## src/rtl/fft_bin_collector.sv

```systemverilog
// Captures finished DFT bins, squares them into |X[k]|^2 over a two-stage pipeline
// and buffers {power, k} in a small FIFO drained over valid/ready.
module fft_bin_collector #(
    parameter int DEPTH = 16,
    parameter int IDX_W = 12
) (
    input  logic                     clk,
    input  logic                     rst,
    input  logic                     i_clear,
    input  logic [IDX_W-1:0]         i_samp_number,
    input  logic                     i_bin_valid,
    input  logic [31:0]              i_bin_data,
    input  logic [IDX_W-1:0]         i_bin_index,
    output logic                     o_stall,
    output logic                     o_valid,
    input  logic                     i_ready,
    output logic [31:0]              o_data,
    output logic [IDX_W-1:0]         o_index,
    output logic                     o_last,
    output logic [$clog2(DEPTH):0]   o_level,
    output logic                     o_overflow,
    output logic                     o_done
);
    localparam int PTR_W = $clog2(DEPTH);
    localparam int LVL_W = PTR_W + 1;
    localparam int OCC_W = LVL_W + 1;

    logic                     r_s1_valid;
    logic signed [15:0]       r_s1_re;
    logic signed [15:0]       r_s1_im;
    logic [IDX_W-1:0]         r_s1_idx;
    logic                     r_s2_valid;
    logic [31:0]              r_s2_pwr;
    logic [IDX_W-1:0]         r_s2_idx;
    logic [31:0]              r_mem_pwr [DEPTH];
    logic [IDX_W-1:0]         r_mem_idx [DEPTH];
    logic [PTR_W-1:0]         r_wr_ptr;
    logic [PTR_W-1:0]         r_rd_ptr;
    logic [LVL_W-1:0]         r_level;
    logic                     r_overflow;
    logic                     r_done;

    logic [OCC_W-1:0]         w_occ;
    logic                     w_stall;
    logic                     w_accept;
    logic                     w_pop;
    logic                     w_push;
    logic signed [31:0]       w_re_ext;
    logic signed [31:0]       w_im_ext;
    logic signed [31:0]       w_re_sq;
    logic signed [31:0]       w_im_sq;
    logic [31:0]              w_pwr;
    logic [IDX_W-1:0]         w_last_idx;
    logic                     w_head_last;

    // In-flight pipeline entries count against capacity so nothing accepted is ever lost.
    assign w_occ    = OCC_W'(r_level) + OCC_W'(r_s1_valid) + OCC_W'(r_s2_valid);
    assign w_stall  = (w_occ >= OCC_W'(DEPTH));
    assign w_accept = i_bin_valid & ~w_stall & ~i_clear;
    assign w_push   = r_s2_valid;
    assign w_pop    = o_valid & i_ready;

    // Worst case is 2^31 (both parts -32768); it fits unsigned 32 bits.
    assign w_re_ext = 32'(r_s1_re);
    assign w_im_ext = 32'(r_s1_im);
    assign w_re_sq  = w_re_ext * w_re_ext;
    assign w_im_sq  = w_im_ext * w_im_ext;
    assign w_pwr    = w_re_sq + w_im_sq;

    assign w_last_idx  = i_samp_number - IDX_W'(1);
    assign w_head_last = (i_samp_number != '0) && (r_mem_idx[r_rd_ptr] == w_last_idx);

    assign o_stall    = w_stall;
    assign o_valid    = (r_level != '0);
    assign o_data     = o_valid ? r_mem_pwr[r_rd_ptr] : '0;
    assign o_index    = o_valid ? r_mem_idx[r_rd_ptr] : '0;
    assign o_last     = o_valid & w_head_last;
    assign o_level    = r_level;
    assign o_overflow = r_overflow;
    assign o_done     = r_done;

    always_ff @(posedge clk or posedge rst) begin
        if (rst) begin
            r_s1_valid <= 1'b0;
            r_s1_re    <= '0;
            r_s1_im    <= '0;
            r_s1_idx   <= '0;
            r_s2_valid <= 1'b0;
            r_s2_pwr   <= '0;
            r_s2_idx   <= '0;
            r_wr_ptr   <= '0;
            r_rd_ptr   <= '0;
            r_level    <= '0;
            r_overflow <= 1'b0;
            r_done     <= 1'b0;
        end else if (i_clear) begin
            r_s1_valid <= 1'b0;
            r_s2_valid <= 1'b0;
            r_wr_ptr   <= '0;
            r_rd_ptr   <= '0;
            r_level    <= '0;
            r_overflow <= 1'b0;
            r_done     <= 1'b0;
        end else begin
            r_s1_valid <= w_accept;
            if (w_accept) begin
                r_s1_re  <= i_bin_data[31:16];
                r_s1_im  <= i_bin_data[15:0];
                r_s1_idx <= i_bin_index;
            end
            r_s2_valid <= r_s1_valid;
            if (r_s1_valid) begin
                r_s2_pwr <= w_pwr;
                r_s2_idx <= r_s1_idx;
            end
            if (w_push) r_wr_ptr <= r_wr_ptr + PTR_W'(1);
            if (w_pop)  r_rd_ptr <= r_rd_ptr + PTR_W'(1);
            case ({w_push, w_pop})
                2'b10:   r_level <= r_level + LVL_W'(1);
                2'b01:   r_level <= r_level - LVL_W'(1);
                default: r_level <= r_level;
            endcase
            if (i_bin_valid & w_stall) r_overflow <= 1'b1;
            r_done <= w_pop & o_last;
        end
    end

    always_ff @(posedge clk) begin
        if (w_push & ~i_clear) begin
            r_mem_pwr[r_wr_ptr] <= r_s2_pwr;
            r_mem_idx[r_wr_ptr] <= r_s2_idx;
        end
    end

endmodule

```

## config.mk

```make
export PLATFORM = asap7
export DESIGN_NAME = fft_bin_collector
export DESIGN_NICKNAME = d
export VERILOG_FILES = /design/src/rtl/fft_bin_collector.sv
export SDC_FILE = /design/constraint.sdc
export NUM_CORES = 2
export LEC_CHECK = 0
export BUFFER_PORTS_ARGS = -buffer_cell BUFx4_ASAP7_75t_R
export CAP_MARGIN = 20
export CORE_ASPECT_RATIO = 2
export CORE_UTILIZATION = 40
export CORNER = WC
export CTS_CLUSTER_SIZE = 12
export DETAILED_ROUTE_END_ITERATION = 8
export GPL_TIMING_DRIVEN = 1
export HOLD_SLACK_MARGIN = 2.0
export PLACE_DENSITY = 0.55
export SYNTH_ARGS = -nofsm -noshare
export SYNTH_HDL_FRONTEND = slang
export SYNTH_SLANG_ARGS = --single-unit
```

## constraint.sdc

```tcl
# times in ps, capacitances in fF
create_clock -name clk -period 3270 [get_ports clk]
set_input_delay 163.5 -clock clk [delete_from_list [all_inputs] [get_ports clk]]
set_output_delay 163.5 -clock clk [all_outputs]
set_load 10 [all_outputs]
```

After elaboration in Yosys (flattened, before gate mapping)
Memories as Yosys holds them, arrays and structs flattened. Index checks and enable logic that the tools add are counted.

Bits in registers: 105. Bits in latches: 0. RAM bits: 704. Memory bits (read-only): 0. Input bits: 61. Output and inout port bits: 54. Word-level logic and storage cells: 61. Memories kept: 2.

Memories: r_mem_pwr (words 16, bits a word 32, read ports 1, clocked after Yosys merged registers in 0, write ports 1, line 35) `logic [31:0] r_mem_pwr [DEPTH];`; r_mem_idx (words 16, bits a word 12, read ports 1, clocked after Yosys merged registers in 0, write ports 1, line 36) `logic [IDX_W-1:0] r_mem_idx [DEPTH];`.

Add/sub/neg operators: 8. $mul: 2. Div/mod/pow operators: 0. $lt $le $gt $ge: 1. Eq/ne operators: 3. Shifts and indexed selects: 0. Multiplexer cells: 15. Bitwise operators: 9. Reductions and logical operators: 9.

Operator list (count): 16-bit by 16-bit multiplier with 32-bit output (2); 32-bit adder (1); 32-bit 2-to-1 mux (1); 4-bit 2-to-1 mux (4); 12-bit equality test (1); 12-bit 2-to-1 mux (1); 12-bit nonzero test (1); 12-bit by 1-bit subtractor with 12-bit output, second input constant (1); 5-bit one-hot mux with 2 select lines (1); 4-bit by 1-bit adder with 4-bit output, second input constant (2); 1-bit bitwise AND (7); 1-bit 2-to-1 mux (7); 5-bit by 1-bit adder with 6-bit output (1); 6-bit by 1-bit adder with 6-bit output (1); 6-bit by 5-bit greater-or-equal comparator with 1-bit output, second input constant (1); 2-bit nonzero test (3); 5-bit by 1-bit adder with 5-bit output, second input constant (1); 5-bit 2-to-1 mux (1); 5-bit nonzero test (1); 5-bit by 1-bit subtractor with 5-bit output, second input constant (1); 2-bit AND reduction (2); 3-bit nonzero test (1); 2-bit by 1-bit equality test with 1-bit output, second input constant (1); 2-bit equality test, second input constant (1); 2 further kinds (3).

Logic depth before layout (Yosys ltp)
Depth in word-level cells: 7. Gate-level depth with buffers: 31. Depth with buffers taken out: 29.

Worst setup path before layout
No wires, ideal clock.

Path type: register to register. Start point: register r_s1_re[15]. End point: register r_s2_pwr[31]. Setup time: 34.7 ps. Data arrival time: 1689.3 ps. Data required time: 3235.3 ps. Path slack: 1546.0 ps. Cell stages (with the launch flop): 28. Path buffers: 3. Period minus slack after synthesis: 1724.0 ps. Path through: DFFASRHQNx1 BUFx2 BUFx2 BUFx2 NOR2x1 FAx1 INVx1 FAx1 INVx1 FAx1 INVx1 FAx1 INVx1 FAx1 INVx1 FAx1 INVx1 FAx1 XOR2x2 INVx1 OR3x1 OR4x1 OA211x2 MAJx2 OA211x2 OR3x1 XNOR2x1 AO21x1.

Longest elaborated chain between the ends: 2.

Ends and longest elaborated chain: start: declaration (line 29) `logic signed [15:0] r_s1_re;`; start signal: assignment (line 107) `r_s1_re <= i_bin_data[31:16];`; 16-bit by 16-bit multiplier with 32-bit output (line 66) `assign w_re_sq = w_re_ext * w_re_ext;`; 32-bit adder (line 68) `assign w_pwr = w_re_sq + w_im_sq;`; end signal: assignment (line 113) `r_s2_pwr <= w_pwr;`; end: declaration (line 33) `logic [31:0] r_s2_pwr;`.

No other way between the ends. A chain may end at the register's enable or synchronous reset.

Final worst setup path
Start point: register r_s1_re[5]. End point: register r_s2_pwr[31].

The elaborated chain is that of the path after synthesis.

==> run metrics <==
status complete, no violations; wire length per cell around 3.3 um; Nets around 6400; CTS tree built; CP Capture Type flip-flop; Synth Warn # 1; syn_area_per_cell approximately 0.13 um2; commonest non-fill, non-tap cell in the layout AOI21x1; Synth async-reset ratio ~13%; RSZ-0062 raised after global routing no; Rows 232; most numerous cell on the critical path INVx1; Die Y between 60 and 70 um; GR Overflow Total 0; GRT busiest layer M2; total CTS buffers between 70 and 80; CTS max path bufs 3; largest net degree at the start of global routing 92; # IOs 115; total negative slack 0 ps; Iteration-0 DRC Markers around 1200; RR Startpoint r_s1_re[5]; Crit path required time approximately 3400 ps; fin util 42.26%; Setup violations, final 0; crit path launch type flip-flop; most frequent cells in the layout AOI21x1, DFFHQNx1, INVx1; Worst setup startpoint r_s1_re[5]; GPL Wtd Cong roughly 0.58; post-DR vias/cell between 8 and 9; R2R depth 28; flop and latch count out of synthesis 809; H-tree Lvls 3; Max Clock Skew ~18 ps; Final Cycle Share 60.49%; routed wire length roughly 21000 um; port bufs between 100 and 150; Crit Path Class reg2reg; Clock Latency Late Sink 138 ps; synthesis-to-layout area growth 5.122%; die width ~33 um; Worst path slowest cell FAx1; Max Transition Viols Final 0; M3 Usage GRT around 25%; Root Driver BUFx16f; Crit path largest cell delay 223 ps; starting density of the core about 40%; WP depth 28; vias in the first global route slightly above 50000; GR Util M2 a little over a quarter; cts hold-fix bufs 0; M2 wire length about 8000 um; M4 Usage GRT under 10%; layout cell share with drive strength beyond 1 24.91%; Worst Hold Class in2async; # resized after CTS 0; Sink Count 809; core area between 1500 and 2000 um2; final hold violation count 0; die area 2164 um2; Top Family by Delay on Critical Path adder cells; first-pass GRT wire length roughly 31000 um; fin crit period roughly 2000 ps; Worst-path clk slew about 22 ps; Buf/Inv on CP 9; DP Wirelength between 10000 and 15000 um; hold slack final roughly 69 ps; Total Routing Usage GR between 10% and 20%; final routed DRC violation total 0; critical path arrival between 2000 and 2500 ps; router iterations before antenna repair 4; Critical Path Fanout Max 23; register area share after synthesis a little under a third; Synth Instances just over 6000; Detail Route Antenna Nets 0; number of setup buffers added after CTS 0; maxcap violations 0; Distinct cells, synth between 40 and 50; Fmax between 0.5 and 0.6 GHz; worst slew pin tran 288.5 ps; antenna cells 0; M3 WL around 11000 um; ys flop type DFFHQNx1; M4 WL post-DR slightly above 2000 um; total vias in the final route between 50000 and 60000; slew margin rel. between 9 and 10%; Mapped Area between 700 and 800 um2
final cells by class:
type	count	area (um2)
Tap cell	581	16.94
Clock buffer	95	33.94
Fill cell	9492	1133
Timing Repair Buffer	238	22.80
Clock inverter	8	2.945
Multi-Input combinational cell	4070	471.8
Sequential cell	809	245.1
Tie cell	105	4.593
Inverter	701	30.98
layer usage:
metal	part of all wire [%]	vias up
M7	0	-
M6	0.0047	0
M5	1.8	2
M4	9.7	250
M3	51	3413
M2	37	32390
M1	-	19030
path summary, 6_finish.rpt:
path,end,slack (ps)
setup / recovery,r_s2_pwr[31],1292
hold / removal,o_done,69
setup reg to reg,r_s2_pwr[31],1292
hold reg to reg,r_mem_pwr[12][16],76
max in group asynchronous,r_s1_im[13],2987
min in group clk,r_s1_idx[8],71
state kept, by name, indices dropped and copies added, names as in the netlist:
register,cells
r_s1_idx,12
r_wr_ptr,4
o_done,1
r_s2_pwr,32
r_rd_ptr,4
o_level,5
o_overflow,1
r_mem_pwr,512
r_s1_re,16
r_s1_im,16
r_s1_valid,1
r_mem_idx,192
r_s2_idx,12
r_s2_valid,1
cells by family (layout without fill, tap and decap cells):
logic type,Yosys count,after routing,synth area share [%]
fa+ha+maj,495,495,11.70
xor+xnor,375,375,7.629
flops,809,809,31.07
compound gates,1592,1592,22.51
other cells,1,105,0.005546
simple gates,1608,1608,17.99
buf+inv,1264,1042,9.098
stage by stage:
stage          std cells  instance area, um2  setup WS (ps)
6_report            6607               829.1           1292
5_1_grt             6607               829.1           1218
3_3_place_gp        6502               791.8           1333
2_1_floorplan       6248               793.3           1546
4_1_cts             6605               828.7           1304
3_5_place_dp        6502               791.8           1323
synthesized netlist by cell type, types with 2 or more instances:
master | instances | area [um2]
AOI21x1 | 718 | 83.75
DFFHQNx1 | 704 | 205.3
INVx1 | 699 | 30.57
AND3x1 | 658 | 57.56
BUFx2 | 561 | 40.90
AO21x1 | 433 | 37.88
FAx1 | 375 | 76.55
AND2x2 | 305 | 26.68
XNOR2x2 | 266 | 42.66
NOR2x1 | 240 | 21.00
NAND2x1 | 174 | 15.22
AO221x1 | 168 | 24.49
OA21x2 | 161 | 16.43
OR2x2 | 123 | 10.76
MAJx2 | 120 | 15.75
XOR2x2 | 107 | 17.16
DFFASRHQNx1 | 105 | 39.80
OR3x1 | 60 | 5.249
OA211x2 | 53 | 6.182
OR4x1 | 22 | 2.245
OAI21x1 | 21 | 2.449
AND4x1 | 13 | 1.327
AO32x1 | 7 | 0.8165
AOI211x1 | 7 | 1.225
NAND3x1 | 5 | 0.8019
OR5x1 | 5 | 0.5832
AOI221x1 | 4 | 0.8165
OA33x2 | 4 | 0.5832
AO211x2 | 3 | 0.6998
AOI22x1 | 3 | 0.4374
OA22x2 | 3 | 0.4374
AO22x1 | 2 | 0.2624
BUFx3 | 2 | 0.1750
INVx2 | 2 | 0.1166
NOR3x1 | 2 | 0.3208
OA31x2 | 2 | 0.4374
XNOR2x1 | 2 | 0.3499
Power is left out: the tool's default activity adds up to more than one toggle a clock period on the data nets, which glitch-free logic cannot reach.
